The PDK used here is IHP SG13G2 with a modified .lib file: the timing, capacitance and power values were changed, while the .lef, .gds and wire RC files are unchanged. All results below are for the modified .lib, and differ from what the original PDK gives.

--- config.mk ---
export PLATFORM = ihp-sg13g2
export DESIGN_NAME = ahb_cfg_arb
export DESIGN_NICKNAME = d
export VERILOG_FILES = /design/src/rtl/ahb_cfg_arb.sv
export SDC_FILE = /design/constraint.sdc
export NUM_CORES = 1
export LEC_CHECK = 0
export BUFFER_PORTS_ARGS = -buffer_cell sg13g2_buf_2
export CORE_ASPECT_RATIO = 1.25
export CORE_MARGIN = 35
export CORE_UTILIZATION = 33
export CTS_BUF_LIST = sg13g2_buf_4
export DETAILED_ROUTE_END_ITERATION = 8
export GPL_TIMING_DRIVEN = 0
export LIB_FILES = /design/modified/sg13g2_stdcell_typ_1p20V_25C.lib
export PLACE_DENSITY = 0.52
export SLEW_MARGIN = 20
export SYNTH_ARGS = -nofsm -noshare
export SYNTH_HDL_FRONTEND = slang
export SYNTH_SLANG_ARGS = --single-unit
--- constraint.sdc ---
create_clock -name hclk -period 3 [get_ports hclk]
set_input_delay 0 -clock hclk [delete_from_list [all_inputs] [get_ports hclk]]
set_output_delay 0 -clock hclk [all_outputs]
set_load 0.01 [all_outputs]
--- src/rtl/ahb_cfg_arb.sv ---
// Two-requester arbiter with a single-transfer AHB-Lite master port for the
// tdm register bank: one NONSEQ word transfer at a time, with done/err/rdata per requester.
module ahb_cfg_arb #(
  parameter int PRIORITY = 0,
  parameter int TIMEOUT  = 256
) (
  input  logic        hclk,
  input  logic        hresetn,
  input  logic        req0,
  input  logic        wr0,
  input  logic [31:0] addr0,
  input  logic [31:0] wdata0,
  output logic        done0,
  output logic [31:0] rdata0,
  output logic        err0,
  input  logic        req1,
  input  logic        wr1,
  input  logic [31:0] addr1,
  input  logic [31:0] wdata1,
  output logic        done1,
  output logic [31:0] rdata1,
  output logic        err1,
  output logic        hsel,
  output logic [31:0] haddr,
  output logic [1:0]  htrans,
  output logic        hwrite,
  output logic [2:0]  hsize,
  output logic [2:0]  hburst,
  output logic        hmastlock,
  output logic [31:0] hwdata,
  input  logic [31:0] hrdata,
  input  logic        hready,
  input  logic [1:0]  hresp,
  output logic        grant,
  output logic        busy
);

  typedef enum logic [1:0] {S_IDLE, S_ADDR, S_DATA} state_e;

  localparam logic [15:0] TO_LAST = 16'(TIMEOUT - 1);

  state_e      state_q, state_d;
  logic        grant_q, grant_d;
  logic        rr_q, rr_d;          // requester favoured when both request
  logic        wr_q, wr_d;
  logic [31:0] addr_q, addr_d;
  logic [31:0] wdata_q, wdata_d;
  logic [31:0] hwdata_q, hwdata_d;
  logic [15:0] cnt_q, cnt_d;
  logic        done0_q, done0_d, done1_q, done1_d;
  logic        err0_q, err0_d, err1_q, err1_d;
  logic [31:0] rdata0_q, rdata0_d, rdata1_q, rdata1_d;
  logic        win, finish, fin_err, fin_load;

  assign win = (req0 && req1) ? ((PRIORITY != 0) ? 1'b0 : rr_q) : req1;

  always_comb begin
    // NOTE: every variable gets a default before the case so no path infers a latch.
    state_d  = state_q;
    grant_d  = grant_q;
    rr_d     = rr_q;
    wr_d     = wr_q;
    addr_d   = addr_q;
    wdata_d  = wdata_q;
    hwdata_d = hwdata_q;
    cnt_d    = cnt_q;
    done0_d  = 1'b0;
    done1_d  = 1'b0;
    err0_d   = err0_q;
    err1_d   = err1_q;
    rdata0_d = rdata0_q;
    rdata1_d = rdata1_q;
    finish   = 1'b0;
    fin_err  = 1'b0;
    fin_load = 1'b0;

    case (state_q)
      S_IDLE: begin
        // The cycle carrying a done pulse is never an arbitration cycle, so a
        // requester that drops req on seeing done is not served twice.
        if ((req0 || req1) && !(done0_q || done1_q)) begin
          state_d = S_ADDR;
          grant_d = win;
          rr_d    = ~win;
          wr_d    = win ? wr1 : wr0;
          addr_d  = win ? addr1 : addr0;
          wdata_d = win ? wdata1 : wdata0;
          cnt_d   = '0;
        end
      end
      S_ADDR: begin
        if (hready) begin
          state_d  = S_DATA;
          cnt_d    = '0;
          hwdata_d = wdata_q;
        end else if (cnt_q == TO_LAST) begin
          finish  = 1'b1;
          fin_err = 1'b1;
        end else begin
          cnt_d = cnt_q + 16'd1;
        end
      end
      S_DATA: begin
        if (hready) begin
          finish   = 1'b1;
          fin_err  = (hresp != 2'b00);
          fin_load = !wr_q;
        end else if (cnt_q == TO_LAST) begin
          finish  = 1'b1;
          fin_err = 1'b1;
        end else begin
          cnt_d = cnt_q + 16'd1;
        end
      end
      default: state_d = S_IDLE;
    endcase

    if (finish) begin
      state_d = S_IDLE;
      if (grant_q) begin
        done1_d = 1'b1;
        err1_d  = fin_err;
        if (fin_load) rdata1_d = hrdata;
      end else begin
        done0_d = 1'b1;
        err0_d  = fin_err;
        if (fin_load) rdata0_d = hrdata;
      end
    end
  end

  always_ff @(posedge hclk or negedge hresetn) begin
    if (!hresetn) begin
      state_q  <= S_IDLE;
      grant_q  <= 1'b0;
      rr_q     <= 1'b0;
      wr_q     <= 1'b0;
      addr_q   <= '0;
      wdata_q  <= '0;
      hwdata_q <= '0;
      cnt_q    <= '0;
      done0_q  <= 1'b0;
      done1_q  <= 1'b0;
      err0_q   <= 1'b0;
      err1_q   <= 1'b0;
      rdata0_q <= '0;
      rdata1_q <= '0;
    end else begin
      // NOTE: non-blocking assignments so every register updates from pre-edge values.
      state_q  <= state_d;
      grant_q  <= grant_d;
      rr_q     <= rr_d;
      wr_q     <= wr_d;
      addr_q   <= addr_d;
      wdata_q  <= wdata_d;
      hwdata_q <= hwdata_d;
      cnt_q    <= cnt_d;
      done0_q  <= done0_d;
      done1_q  <= done1_d;
      err0_q   <= err0_d;
      err1_q   <= err1_d;
      rdata0_q <= rdata0_d;
      rdata1_q <= rdata1_d;
    end
  end

  assign hsel      = (state_q == S_ADDR);
  assign htrans    = (state_q == S_ADDR) ? 2'b10 : 2'b00;
  assign haddr     = addr_q;
  assign hwrite    = wr_q;
  assign hsize     = 3'b010;
  assign hburst    = 3'b000;
  assign hmastlock = 1'b0;
  assign hwdata    = hwdata_q;
  assign grant     = grant_q;
  assign busy      = (state_q != S_IDLE);
  assign done0     = done0_q;
  assign done1     = done1_q;
  assign err0      = err0_q;
  assign err1      = err1_q;
  assign rdata0    = rdata0_q;
  assign rdata1    = rdata1_q;

endmodule

--- ihp-sg13g2_excerpts/config.mk ---
# Excerpt of ihp-sg13g2/config.mk
# A value set with ?= is a default, which the design's own settings replace.
export DONT_USE_CELLS += \
sg13g2_lgcp_1 \
sg13g2_sighold \
sg13g2_slgcp_1 \
sg13g2_dfrbp_2
export MIN_ROUTING_LAYER    ?= Metal2
export MAX_ROUTING_LAYER    ?= Metal5
--- ihp-sg13g2_excerpts/tech.lef ---
# Excerpt of ihp-sg13g2/lef/sg13g2_tech.lef
LAYER Metal1
  TYPE ROUTING ;
  DIRECTION HORIZONTAL ;
  PITCH 0.42 ;
  WIDTH 0.16 ;
END Metal1
LAYER Metal2
  TYPE ROUTING ;
  DIRECTION VERTICAL ;
  PITCH 0.48 ;
  WIDTH 0.20 ;
END Metal2
LAYER Metal3
  TYPE ROUTING ;
  DIRECTION HORIZONTAL ;
  PITCH 0.42 ;
  WIDTH 0.20 ;
END Metal3
LAYER Metal4
  TYPE ROUTING ;
  DIRECTION VERTICAL ;
  PITCH 0.48 ;
  WIDTH 0.20 ;
END Metal4
LAYER Metal5
  TYPE ROUTING ;
  DIRECTION HORIZONTAL ;
  PITCH 0.42 ;
  WIDTH 0.20 ;
END Metal5
# Excerpt of ihp-sg13g2/lef/sg13g2_stdcell.lef
SITE CoreSite
  CLASS CORE ;
  SIZE 0.48 BY 3.78 ;
END CoreSite
--- ihp-sg13g2_excerpts/setRC.tcl ---
# Excerpt of ihp-sg13g2/setRC.tcl
# kohm/um and pF/um, for estimates until the routed wires are extracted.
set_layer_rc -layer Metal2 -resistance 2.53519E-03 -capacitance 1.69121E-04
set_layer_rc -layer Metal3 -resistance 1.54329E-03 -capacitance 1.82832E-04
set_layer_rc -layer Metal4 -resistance 6.31424E-04 -capacitance 1.66454E-04
set_layer_rc -layer Metal5 -resistance 6.84051E-04 -capacitance 8.57431E-05
set_wire_rc -signal -resistance 2.07259E-03 -capacitance 1.73072E-04
set_wire_rc -clock -resistance 2.48603E-03 -capacitance 1.44812E-04
--- ihp-sg13g2_excerpts/modified/cells.lib ---
/* modified .lib: these are not the original PDK's values */
/* An excerpt, not the whole library; the values are the modified ones that the flow read. Cells:
   for some kinds of gate, the type with the most total area after synthesis (run 1). It also covers
   part of the worst setup path after synthesis (run 1). Delay tables are given for some arcs of
   that path, cut to the rows and columns near its slews and loads. Of an arc's conditions, only
   those that set its delay on the path are kept. Further tables are examples, with their first few
   index points only. Other cells, attributes and tables are omitted. */
/* /design/modified/sg13g2_stdcell_typ_1p20V_25C.lib (modified) */
library (sg13g2_stdcell_typ_1p20V_25C) {
  delay_model : table_lookup;
  capacitive_load_unit (1,pf);
  leakage_power_unit : "1pW";
  time_unit : "1ns";
  voltage_unit : "1V";
  nom_voltage : 1.2;
  power_lut_template (POWER_7x7ds1) {
    variable_1 : input_transition_time;
    variable_2 : total_output_net_capacitance;
  }
  lu_table_template (TIMING_DELAY_7x7ds1) {
    variable_1 : input_net_transition;
    variable_2 : total_output_net_capacitance;
  }
  power_lut_template (passive_POWER_7x1ds1) {
    variable_1 : input_transition_time;
  }
  cell (sg13g2_a21o_1) {
    area : 12.7008;
    cell_leakage_power : 188.372;
    pin (X) {
      direction : "output";
      function : "((A1*A2)+B1)";
      timing () {
        related_pin : "A2";
        timing_sense : positive_unate;
        timing_type : combinational;
        when : "!B1";
        cell_fall (TIMING_DELAY_7x7ds1) {
          index_1 ("0.0186, 0.0966");
          index_2 ("0.001, 0.0234");
          values ( \
            "0.128708, 0.211242", \
            "0.168709, 0.252086" \
          );
        }
      }
      timing () {
        related_pin : "B1";
        timing_sense : positive_unate;
        timing_type : combinational;
        when : "(A1 * !A2)";
        cell_fall (TIMING_DELAY_7x7ds1) {
          index_1 ("0.0186, 0.0966");
          index_2 ("0.001, 0.0234");
          values ( \
            "0.115379, 0.198084", \
            "0.156864, 0.240045" \
          );
        }
      }
    }
    pin (A1) {
      direction : "input";
      capacitance : 0.00255453;
    }
    pin (A2) {
      direction : "input";
      capacitance : 0.0026389;
    }
    pin (B1) {
      direction : "input";
      capacitance : 0.00247373;
    }
  }
  cell (sg13g2_and4_1) {
    area : 14.5152;
    cell_leakage_power : 173.176;
    pin (X) {
      direction : "output";
      function : "(A*B*C*D)";
      timing () {
        related_pin : "A";
        timing_sense : positive_unate;
        timing_type : combinational;
        cell_rise (TIMING_DELAY_7x7ds1) {
          index_1 ("0.0186, 0.0966");
          index_2 ("0.001, 0.0234");
          values ( \
            "0.0944399, 0.163219", \
            "0.119404, 0.188753" \
          );
        }
      }
    }
    pin (A) {
      direction : "input";
      capacitance : 0.0031044;
    }
    pin (B) {
      direction : "input";
      capacitance : 0.00326948;
    }
    pin (C) {
      direction : "input";
      capacitance : 0.00326346;
    }
    pin (D) {
      direction : "input";
      capacitance : 0.00327389;
    }
  }
  cell (sg13g2_buf_16) {
    area : 45.36;
    pin (X) {
      direction : "output";
      function : "A";
      timing () {
        related_pin : "A";
        timing_sense : positive_unate;
        timing_type : combinational;
        cell_fall (TIMING_DELAY_7x7ds1) {
          index_1 ("0.0186, 0.0966");
          index_2 ("0.001, 0.3744, 0.624");
          values ( \
            "0.0574418, 0.1179, 0.150434", \
            "0.0911429, 0.152778, 0.185232" \
          );
        }
      }
    }
    pin (A) {
      direction : "input";
      capacitance : 0.0150039;
    }
  }
  cell (sg13g2_buf_4) {
    area : 14.5152;
    pin (X) {
      direction : "output";
      function : "A";
      timing () {
        related_pin : "A";
        timing_sense : positive_unate;
        timing_type : combinational;
        cell_fall (TIMING_DELAY_7x7ds1) {
          index_1 ("0.0186, 0.0966");
          index_2 ("0.001, 0.0936, 0.156");
          values ( \
            "0.0568246, 0.115248, 0.147474", \
            "0.090859, 0.1502, 0.182569" \
          );
        }
      }
    }
    pin (A) {
      direction : "input";
      capacitance : 0.00325789;
    }
  }
  cell (sg13g2_buf_8) {
    area : 23.5872;
    cell_leakage_power : 741.178;
    pin (X) {
      direction : "output";
      function : "A";
      internal_power () {
        related_pin : "A";
        rise_power (POWER_7x7ds1) {
          index_1 ("0.0186, 0.0966");
          index_2 ("0.001, 0.1872, 0.312");
          values ( \
            "0.0214055, 0.0238536, 0.0239774", \
            "0.0209838, 0.0226778, 0.0232636" \
          );
        }
      }
    }
    pin (A) {
      direction : "input";
      capacitance : 0.00753789;
    }
  }
  cell (sg13g2_dfrbpq_1) {
    area : 48.9888;
    cell_leakage_power : 500.306;
    pin (Q) {
      direction : "output";
      function : "IQ";
      timing () {
        related_pin : "CLK";
        timing_sense : non_unate;
        timing_type : rising_edge;
        cell_fall (TIMING_DELAY_7x7ds1) {
          index_1 ("0.0186, 0.0966");
          index_2 ("0.001, 0.0234");
          values ( \
            "0.21137, 0.286492", \
            "0.262895, 0.338189" \
          );
        }
      }
    }
    pin (CLK) {
      direction : "input";
      capacitance : 0.00301895;
      internal_power () {
        rise_power (passive_POWER_7x1ds1) {
          index_1 ("0.0186, 0.0966, 0.174");
          values ( \
            "0.00640714, 0.00618309, 0.0061984" \
          );
        }
      }
    }
    pin (D) {
      direction : "input";
      capacitance : 0.00154739;
    }
    pin (RESET_B) {
      direction : "input";
      capacitance : 0.00554446;
    }
    ff (IQ,IQN) {
      clear : "RESET_B'";
      clocked_on : "CLK";
      next_state : "D";
    }
  }
  cell (sg13g2_inv_1) {
    area : 5.4432;
    cell_leakage_power : 93.2447;
    pin (Y) {
      direction : "output";
      function : "!(A)";
      timing () {
        related_pin : "A";
        timing_sense : negative_unate;
        timing_type : combinational;
        cell_rise (TIMING_DELAY_7x7ds1) {
          index_1 ("0.0186, 0.0966");
          index_2 ("0.001, 0.0234, 0.039");
          values ( \
            "0.0203591, 0.0840479, 0.126856", \
            "0.0394351, 0.126105, 0.170619" \
          );
        }
      }
    }
    pin (A) {
      direction : "input";
      capacitance : 0.00375636;
    }
  }
  cell (sg13g2_mux2_1) {
    area : 18.144;
    cell_leakage_power : 285.753;
    pin (X) {
      direction : "output";
      function : "(!S*A0)+(S*A1)";
      timing () {
        related_pin : "A0";
        timing_sense : positive_unate;
        timing_type : combinational;
        cell_rise (TIMING_DELAY_7x7ds1) {
          index_1 ("0.0186, 0.0966");
          index_2 ("0.001, 0.0234, 0.039");
          values ( \
            "0.0606548, 0.114873, 0.148953", \
            "0.08792, 0.142394, 0.176548" \
          );
        }
      }
      internal_power () {
        related_pin : "S";
        rise_power (POWER_7x7ds1) {
          index_1 ("0.0186, 0.0966, 0.174");
          index_2 ("0.001, 0.0234, 0.039");
          values ( \
            "0.00653527, 0.00680931, 0.00682911", \
            "0.00646951, 0.00672965, 0.00677169", \
            "0.00644705, 0.00665621, 0.00670056" \
          );
        }
      }
    }
    pin (A0) {
      direction : "input";
      capacitance : 0.00266933;
    }
    pin (A1) {
      direction : "input";
      capacitance : 0.00276923;
    }
    pin (S) {
      direction : "input";
      capacitance : 0.0048483;
    }
  }
  cell (sg13g2_nand2_1) {
    area : 7.2576;
    cell_leakage_power : 65.8089;
    pin (Y) {
      direction : "output";
      function : "!(A*B)";
      timing () {
        related_pin : "A";
        timing_sense : negative_unate;
        timing_type : combinational;
        cell_rise (TIMING_DELAY_7x7ds1) {
          index_1 ("0.0186, 0.0966");
          index_2 ("0.001, 0.0234, 0.039");
          values ( \
            "0.0186288, 0.0712254, 0.106679", \
            "0.0358386, 0.106201, 0.142919" \
          );
        }
      }
    }
    pin (A) {
      direction : "input";
      capacitance : 0.00323224;
    }
    pin (B) {
      direction : "input";
      capacitance : 0.00333549;
    }
  }
  cell (sg13g2_nor3_1) {
    area : 9.072;
    cell_leakage_power : 77.0181;
    pin (Y) {
      direction : "output";
      function : "!(A+B+C)";
    }
    pin (A) {
      direction : "input";
      capacitance : 0.00355296;
    }
    pin (B) {
      direction : "input";
      capacitance : 0.00356627;
    }
    pin (C) {
      direction : "input";
      capacitance : 0.00342054;
    }
  }
  cell (sg13g2_nor3_2) {
    area : 16.3296;
    pin (Y) {
      direction : "output";
      function : "!(A+B+C)";
      timing () {
        related_pin : "A";
        timing_sense : negative_unate;
        timing_type : combinational;
        cell_rise (TIMING_DELAY_7x7ds1) {
          index_1 ("0.0186, 0.0966");
          index_2 ("0.001, 0.0468");
          values ( \
            "0.0872755, 0.343141", \
            "0.118613, 0.377339" \
          );
        }
      }
    }
    pin (A) {
      direction : "input";
      capacitance : 0.00679643;
    }
    pin (B) {
      direction : "input";
      capacitance : 0.00678712;
    }
    pin (C) {
      direction : "input";
      capacitance : 0.00657478;
    }
  }
  cell (sg13g2_o21ai_1) {
    area : 9.072;
    cell_leakage_power : 107.644;
    pin (Y) {
      direction : "output";
      function : "!((A1+A2)*B1)";
      timing () {
        related_pin : "A1";
        timing_sense : negative_unate;
        timing_type : combinational;
        cell_rise (TIMING_DELAY_7x7ds1) {
          index_1 ("0.0186, 0.0966");
          index_2 ("0.001, 0.0234, 0.039");
          values ( \
            "0.0614942, 0.205737, 0.304505", \
            "0.0877204, 0.235549, 0.334578" \
          );
        }
      }
    }
    pin (A1) {
      direction : "input";
      capacitance : 0.0034727;
    }
    pin (A2) {
      direction : "input";
      capacitance : 0.00344082;
    }
    pin (B1) {
      direction : "input";
      capacitance : 0.00330592;
    }
  }
  cell (sg13g2_or4_1) {
    area : 14.5152;
    cell_leakage_power : 99.2872;
    pin (X) {
      direction : "output";
      function : "(A+B+C+D)";
      timing () {
        related_pin : "A";
        timing_sense : positive_unate;
        timing_type : combinational;
        cell_rise (TIMING_DELAY_7x7ds1) {
          index_1 ("0.0186, 0.0966");
          index_2 ("0.001, 0.0234");
          values ( \
            "0.060795, 0.123472", \
            "0.099567, 0.162106" \
          );
        }
      }
    }
    pin (A) {
      direction : "input";
      capacitance : 0.00305366;
    }
    pin (B) {
      direction : "input";
      capacitance : 0.00294664;
    }
    pin (C) {
      direction : "input";
      capacitance : 0.00290798;
    }
    pin (D) {
      direction : "input";
      capacitance : 0.0028111;
    }
  }
  cell (sg13g2_tiehi) {
    area : 7.2576;
    cell_leakage_power : 48.1949;
    pin (L_HI) {
      direction : "output";
      function : "1";
    }
  }
}
(results with the modified .lib)
Word level (Yosys, flattened, before mapping). Index checks and enable logic that the tools add are counted.

Bits in registers: 185. Input port bits: 169. Word-level logic and storage cells: 69.

Add/subtract/negate cells: 1. Equal/unequal tests: 8. Muxes and demuxes: 26. Bitwise logic cells: 2. Reductions and logical operators: 18.

Operators by type and width (number): two-way mux 16 bit (4); two-way mux 32 bit (2); one-hot mux 16 bit (3 select lines) (1); adder 16 x 1 -> 16 bit, second input constant (1); == test 16 x 8 -> 1 bit, second input constant (1); two-way mux 1 bit (12); AND reduction 3 bit (4); two-way mux 2 bit (4); AND reduction 2 bit (4); != test 2 bit, second input constant (3); one-hot mux 2 bit (3 select lines) (1); one-hot mux 1 bit (2 select lines) (2); nonzero test 2 bit (2); != test 3 x 1 -> 1 bit, second input constant (1); != test 3 bit, second input constant (1); nonzero test 3 bit (1); == test 2 x 1 -> 1 bit, second input constant (1); == test 2 bit, second input constant (1); logical AND 1 bit (2); zero test 1 bit (2); zero test 2 bit (1); logical OR 1 bit (2); inverter 1 bit (2).

Depth between registers and ports, before layout. Gate-level depths: netlist (run 1).

Depth after elaboration: 6. Gate-level depth with buffers: 8. Depth with buffers taken out: 5.

Worst setup path after synthesis (run 1). No wires, ideal clock.

Path kind: register to register. Start: register state_q[1]. End: register cnt_q[10]. Data arrival time: 1.009 ns. Slack: 1.824 ns. Cell stages (with the launch flop): 7. Buffers on the path: 2. Period minus slack after synthesis: 1.176 ns. Cell sequence: dfrbpq_1 buf_16 nor3_2 a221oi_1 buf_4 a21o_1 a21o_1.

Word-level cells in the longest chain between the ends: 3. Elaborated cells on any way between the ends: 8. Those cells by class: eq/ne: 4; mux: 1; reduce/logical: 3.

RTL lines: from (decl) (RTL line 42) `state_e state_q, state_d;`; from (signal assigned) (RTL line 150) `state_q <= state_d;`; == test 2 bit, or another cell as far along (RTL line 77) `case (state_q)`; != test 2 bit (no line) / nonzero test 3 bit (equally long branches); AND reduction 3 bit (no line); to (signal assigned) (RTL line 157) `cnt_q <= cnt_d;`; to (decl) (RTL line 49) `logic [15:0] cnt_q, cnt_d;`.

Parallel ways exist; a longest one is shown, timed or not. A chain may end at the register's enable or synchronous reset.

Final worst setup path (run 1).
Start: register rr_q. End: register addr_q[21], in the netlist haddr[21].

Word-level cells in the longest chain between the ends: 2.

RTL lines: from (decl) (RTL line 44) `logic rr_q, rr_d;`; from (signal assigned) (RTL line 152) `rr_q <= rr_d;`; two-way mux 1 bit (RTL line 55) `assign win = (req0 && req1) ? ((PRIORITY != 0) ? 1'b0 : rr_q) : req1;`; two-way mux 32 bit (RTL line 86) `addr_d = win ? addr1 : addr0;`; to (signal assigned) (RTL line 154) `addr_q <= addr_d;`; to (decl) (RTL line 46) `logic [31:0] addr_q, addr_d;`.

Every way passes these cells.

The excerpt's cells in the synthesized netlist (run 1).
Instances and area: dfrbpq_1 (number 185, total area 9062.9 um^2); mux2_1 (number 227, total area 4118.7 um^2); buf_8 (number 19, total area 448.2 um^2); o21ai_1 (number 17, total area 154.2 um^2); a21o_1 (number 8, total area 101.6 um^2); nand2_1 (number 13, total area 94.3 um^2); buf_16 (number 2, total area 90.7 um^2); or4_1 (number 5, total area 72.6 um^2); inv_1 (number 12, total area 65.3 um^2); and4_1 (number 4, total area 58.1 um^2); nor3_1 (number 6, total area 54.4 um^2); nor3_2 (number 2, total area 32.7 um^2); buf_4 (number 2, total area 29.0 um^2); tiehi (number 1, total area 7.3 um^2); other types (25) (number 101, total area 984.9 um^2); all cells (number 604, total area 15374.9 um^2).

Cell delays on the worst setup path before layout (run 1). No wires, ideal clock.

Path kind: register to register. Clock arrival at the launching flip-flop: 0.0000 ns.

Arcs: dfrbpq_1 (pins CLK->Q, edge in and out rise->fall, slew at the input 0.0000 ns, load capacitance 0.0148 pF, arc delay 0.2452 ns, arrival at the output 0.2452 ns); buf_16 (pins A->X, edge in and out fall->fall, slew at the input 0.0739 ns, load capacitance 0.0281 pF, arc delay 0.0858 ns, arrival at the output 0.3309 ns); nor3_2 (pins A->Y, edge in and out fall->rise, slew at the input 0.0210 ns, load capacitance 0.0130 pF, arc delay 0.1556 ns, arrival at the output 0.4865 ns); a221oi_1 (pins B2->Y, edge in and out rise->fall, slew at the input 0.1554 ns, load capacitance 0.0031 pF, arc delay 0.1358 ns, arrival at the output 0.6223 ns); buf_4 (pins A->X, edge in and out fall->fall, slew at the input 0.0925 ns, load capacitance 0.0396 pF, arc delay 0.1138 ns, arrival at the output 0.7361 ns); a21o_1 (pins B1->X, edge in and out fall->fall, slew at the input 0.0421 ns, load capacitance 0.0026 pF, arc delay 0.1338 ns, arrival at the output 0.8699 ns); a21o_1 (pins A2->X, edge in and out fall->fall, slew at the input 0.0349 ns, load capacitance 0.0016 pF, arc delay 0.1392 ns, arrival at the output 1.0090 ns).

Data arrival time: 1.0090 ns. Required time: 2.8334 ns. Slack: 1.8243 ns.

(results with the modified .lib)
==> impl_metrics.tcl, run 1 <==
set metrics [dict create \
    status "complete, but fails checks" \
    violations "fanout limit" \
    synth_area_sq_mm 0.0154 \
    numCtsBuffers 49 \
    drt-wirelength-per-cell_microns 36.4 \
    crit_start "rr_q" \
    drive_above_1_share 0.342 \
    initial_core_util 0.335 \
    slew-limit-headroom 0.863 \
    cts_tree "built" \
    cp-start-kind "flip-flop" \
    synth_most_common_cell "mux2_1" \
    drv_fanout 1 \
    seq_area_sq_mm 0.00906 \
    synth_area_leaders "dfrbpq_1, mux2_1, buf_8" \
    path_delay_family "buffers and inverters" \
    yosysWarnings 1 \
    finalCritPeriodShare 0.656 \
    ys.flop_type "dfrbpq_1" \
    clk_latency_ns 0.35 \
    cap_violations 0 \
    avgSynthCellArea_sq_um 25.5 \
    ant_nets 0 \
    drt-initial-drc-count 281 \
    grt-ovfl-total 0 \
    r2r_start "rr_q" \
    coreArea_sq_mm 0.0460 \
    endpoint "haddr[21]" \
    synth_seq_cells 185 \
    multi_input_area_sq_mm 0.00537 \
    die-area_sq_mm 0.0819 \
    worst_slack_ns 1.03 \
    required_ns 3.19 \
    crit_chain "o21ai_1, buf_1, buf_2, buf_1, buf_2, buf_1, mux2_1, dlygate4sd3_1, mux2_1" \
    r2r_slack_ns 1.03 \
    crit_fanout 8 \
    wl_mm 43.6 \
    cp.arrival_ns 2.15 \
    taps 0 \
    final.setup_skew_ns 0.00997 \
    drt_first_pass_iters 4 \
    worst_pin_slew_ns 0.345 \
    diodes 0 \
    remaining_drc_errors 0 \
    numPortBuffers 304 \
    io-pin-count 314 \
    htreeDepth 5 \
    max_freq_mhz 508 \
    seq_area_frac_synth 0.589 \
    nets 1361 \
    drv_slew 0 \
    clk_pin_slew_worst_paths_ns 0.04 \
    gp_congestion 0.603 \
    hold_viol_final 0 \
    synthCells 604 \
    min_period_ns 1.97 \
    worstSetupPathType "flip-flop to flip-flop" \
    critical_path_depth 9 \
    synth_common_cells "mux2_1, dfrbpq_1, buf_1, buf_8, o21ai_1" \
    area_growth_pct 44.0 \
    grt_max_degree 17 \
    dr_total_vias 6575 \
    cts.sinks 185 \
    setup_tns_ns 0 \
    cts_hold_buf 166 \
    ir_drop_v 0.00494 \
    cp_slowest_stage_delay_ns 0.34 \
    grt_pass1_vias 7490 \
    reg2reg_depth 9 \
    netlist-cell-type-count 39 \
    p_per_area_mw_per_mm2 307 \
    vias_per_cell 5.49 \
    reg2reg_to "haddr[21]" \
    crit_slowest_cell "dlygate4sd3_1" \
    die_height_microns 311 \
    hp-class "input port to flip-flop" \
    setup_violations 0 \
    root_buffer "buf_4" \
    grt_setup_unrepaired "false" \
    grt_antenna_before_repair 0 \
    n_fill_cell 2501 \
    crit_path_frequent_cell "buf_1" \
    yosys.area.top_type_share 0.589 \
    postCtsSetupRepairBufs 0 \
    leakage_uw 1.48 \
    rows 63 \
    path_buf_inv 6 \
    clk_path_buf_depth 3 \
    place_ws_ns 1.16 \
    cts_resized 0 \
    die_w_microns 263 \
    synth.largest_area_cell "dfrbpq_1" \
    track_usage 0.0682 \
    post-dp-hpwl_mm 34.4 \
    end_kind "flip-flop" \
    grt_pass1_wl_mm 61.3 \
]
## kinds of logic (layout without fill, tap and decap cells)
group | Yosys count | count (layout) | synth area share
other | 2 | 8 | 0.000944
AOI/OAI and AO/OA | 41 | 41 | 0.0281
buffers and inverters | 71 | 658 | 0.0602
DFF | 185 | 185 | 0.589
muxes | 227 | 227 | 0.268
and+or+nand+nor | 78 | 78 | 0.0535
## metal layers
metal / GRT usage / wire length [microns] / part of all wire
Metal5: 0 / 0 / 0
Metal4: 0.000412 / 266 / 0.0061
Metal3: 0.132 / 23500 / 0.54
Metal2: 0.140 / 19800 / 0.45
## area by class of cell
class / count / share of cell area
buffer: 57 / 0.0380
clock buffer: 56 / 0.0367
inverter: 14 / 0.00377
multi-input combinational: 346 / 0.243
sequential: 185 / 0.409
tie: 8 / 0.00262
timing repair buffer: 531 / 0.267
## sequential cells by signal (all words and copies together) (netlist names)
register and count:
hwrite 1, cnt_q 16, rdata0 32, wdata_q 32
rr_q 1, hwdata 32, err1 1, haddr 32
done0 1, state_q 2, rdata1 32, err0 1
grant 1, done1 1
## placed cells by master (no fill, tap or decap), types with 5 or more instances in the layout
| master | instances |
|---|---|
| buf_2 | 319 |
| mux2_1 | 227 |
| dfrbpq_1 | 185 |
| dlygate4sd3_1 | 166 |
| buf_1 | 80 |
| buf_4 | 58 |
| buf_8 | 19 |
| o21ai_1 | 17 |
| nand2_1 | 13 |
| inv_1 | 12 |
| nand3_1 | 9 |
| a21o_1 | 8 |
| a22oi_1 | 8 |
| tielo | 7 |
| nor3_1 | 6 |
| or2_1 | 6 |
| nand4_1 | 6 |
| a21oi_1 | 5 |
| or4_1 | 5 |
## worst min path at each step
stage          depth (start not counted)    endpoint        from  slack, ns
2_1_floorplan                          1  rdata0[10]  hrdata[10]       0.12
3_5_place_dp                           2  rdata1[13]  hrdata[13]       0.19
5_1_grt                                4  state_q[0]        req1       0.04
6_report                               4  state_q[0]        req1       0.05
3_3_place_gp                           2   rdata1[6]   hrdata[6]       0.19
4_1_cts                                4  state_q[0]        req1       0.04
## tightest hold or removal path, cell delays in order
cell	delay, ns
buf_2	0.06
or2_1	0.14
nand3b_1	0.10
o21ai_1	0.06
## power by group
group	internal (uW)	switching [uW]	total [uW]
clock network	396	636	1030
logic	1240	1350	2590
registers	2830	347	3180
## stage by stage
step	area [sq um]	utilization	power, uW	hold slack [ns]	std cells
2_1_floorplan	15400	-	4530	0.124	610
3_3_place_gp	18200	0.396	5660	0.187	914
3_5_place_dp	18600	0.405	5720	0.189	975
4_1_cts	22100	0.482	6910	0.0379	1197
5_1_grt	22100	0.482	7290	0.0387	1197
6_report	22100	0.482	6810	0.0518	1197
No activity file was read; power rests on OpenSTA's default activity.
==> run 2, diff against run 1 <==
==> constraint.sdc (replaced) <==
create_clock -name hclk -period 2 [get_ports hclk]
set_input_delay 0 -clock hclk [delete_from_list [all_inputs] [get_ports hclk]]
set_output_delay 0 -clock hclk [all_outputs]
set_load 0.01 [all_outputs]
(results with the modified .lib)
==> run 2 against run 1 <==
The run still ends with fanout limit unresolved. Via count about the same. Power up 50%. Clock skew about the same. Flip-flop and latch count unchanged. Clock-buffer cell count unchanged. Sequential share of layout area about the same. Design area about the same. Core utilization about the same. First-iteration DRC count up 1.1%. Worst setup slack worse by 0.89 ns. Critical endpoint unchanged. Highest routed layer unchanged.
==> impl_metrics.tcl, run 2 (synthesized netlist as in run 1, its figures left out) <==
set metrics [dict create \
    status "complete, but fails checks" \
    violations "fanout limit" \
    r2r_slack_ns 0.14 \
    cap_violations 0 \
    drv_slew 0 \
    ir_drop_v 0.00741 \
    cp-start-kind "flip-flop" \
    leakage_uw 1.48 \
    coreArea_sq_mm 0.0460 \
    setup_violations 0 \
    root_buffer "buf_4" \
    hp-class "input port to flip-flop" \
    drt_first_pass_iters 4 \
    max_freq_mhz 539 \
    p_per_area_mw_per_mm2 461 \
    setup_tns_ns 0 \
    wl_mm 43.6 \
    end_kind "flip-flop" \
    grt_max_degree 17 \
    min_period_ns 1.86 \
    die-area_sq_mm 0.0819 \
    numCtsBuffers 49 \
    numPortBuffers 304 \
    reg2reg_to "haddr[21]" \
    worst_pin_slew_ns 0.345 \
    finalCritPeriodShare 0.928 \
    dpl_cell_area_sq_mm 0.0186 \
    switching_share 0.342 \
    area_growth_pct 44.0 \
    cts_tree "built" \
    post-dp-hpwl_mm 34.4 \
    slew-limit-headroom 0.863 \
    drt-initial-drc-count 284 \
    diodes 0 \
    clk_latency_ns 0.35 \
    stdcell_count 1197 \
    hold_viol_final 0 \
    vias_per_cell 5.49 \
    clk_path_buf_depth 3 \
    final_core_util 0.482 \
    hold_slack_ns 0.0518 \
    die_w_microns 263 \
    taps 0 \
    hold_path.startpoint "req1" \
    postCtsSetupRepairBufs 0 \
    grt_setup_unrepaired "false" \
    cts.sinks 185 \
    p_int_uw 6710 \
    reg2reg_depth 9 \
    p_clk_frac 0.152 \
    mostFrequentLayoutCell "buf_2" \
    min_to "state_q[0]" \
    drive_above_1_share 0.343 \
    required_ns 2.19 \
    grt_pass1_wl_mm 61.3 \
    grt-ovfl-total 0 \
    ant_nets 0 \
    dr_total_vias 6571 \
    worstSetupPathType "flip-flop to flip-flop" \
    grt_pass1_vias 7490 \
    hold_depth 4 \
    pwr-share-seq 0.468 \
    io-pin-count 314 \
    die_height_microns 311 \
    r2r_start "rr_q" \
    clk_pin_slew_worst_paths_ns 0.04 \
    initial_core_util 0.335 \
    cp.arrival_ns 2.04 \
    htreeDepth 5 \
    gp_congestion 0.603 \
    final_cell_mix "buf_2, mux2_1, dfrbpq_1" \
    design_area_sq_mm 0.0221 \
    comb_power_share 0.381 \
    remaining_drc_errors 0 \
    crit_fanout 8 \
    final.setup_skew_ns 0.0101 \
    rows 63 \
    grt_antenna_before_repair 0 \
    p_sw_uw 3490 \
    track_usage 0.0682 \
    placed_cells_incl_taps 975 \
    nets 1361 \
    drv_fanout 1 \
    drt-wirelength-per-cell_microns 36.4 \
]
[run 2: cell types whose count changed in the layout (fill, tap and decap cells not counted)]
cell   delta
buf_2     +1
buf_1     -1
[run 2: final cells by class]
type / instances / area [sq um]
fill: 2500 / 23800
sequential: 185 / 9060
timing repair buffer: 531 / 5910
multi-input combinational: 346 / 5370
buffer: 57 / 842
clock buffer: 56 / 813
inverter: 14 / 83.5
tie: 8 / 58.1
[run 2: per-stage QoR]
step | setup WS (ns) | total power [uW]
floorplan | 0.824 | 6800
global placement | -0.781 | 8480
detailed placement | 0.160 | 8590
CTS | 0.0155 | 10400
global route | 0.0134 | 10900
finish | 0.145 | 10200
[run 2: power groups by stage]
stage | Combinational (uW) | Sequential (uW) | Clock [uW]
5_1_grt | 4270 | 4910 | 1760
3_5_place_dp | 3780 | 4810 | 0
2_1_floorplan | 1840 | 4960 | 0
6_report | 3880 | 4770 | 1550
4_1_cts | 3970 | 4790 | 1600
3_3_place_gp | 3680 | 4800 | 0
[run 2: what timing repair did]
item                                   4_1_cts  5_1_grt
hold buffers                               166        0
setup endpoints to repair                    0       24
endpoints found under the hold margin      134        0
resized for setup                            0        1
[run 2: worst max path at each step]
stage,start,endpoint,slack (ns),depth (start not counted)
after floorplan,state_q[1],cnt_q[10],0.82,6
final,rr_q,haddr[21],0.14,9
after detailed placement,state_q[1],haddr[4],0.16,9
after CTS,rr_q,haddr[23],0.02,9
after global routing,rr_q,haddr[23],0.01,9
after global placement,hresetn,haddr[20],-0.78,1
[run 2: per-layer routing]
| layer | track usage | routed length, microns | vias up |
|---|---|---|---|
| Metal1 | - | - | 3468 |
| Metal2 | 0.140 | 19700 | 3052 |
| Metal5 | 0 | 0 | - |
| Metal3 | 0.132 | 23500 | 51 |
| Metal4 | 0.000412 | 329 | 0 |
[run 2: worst max-delay path: stages, from the launching register on]
cell	delay, ns
dfrbpq_1	0.27
o21ai_1	0.09
buf_1	0.13
buf_2	0.12
buf_2	0.16
buf_2	0.13
buf_1	0.20
mux2_1	0.16
dlygate4sd3_1	0.34
mux2_1	0.08
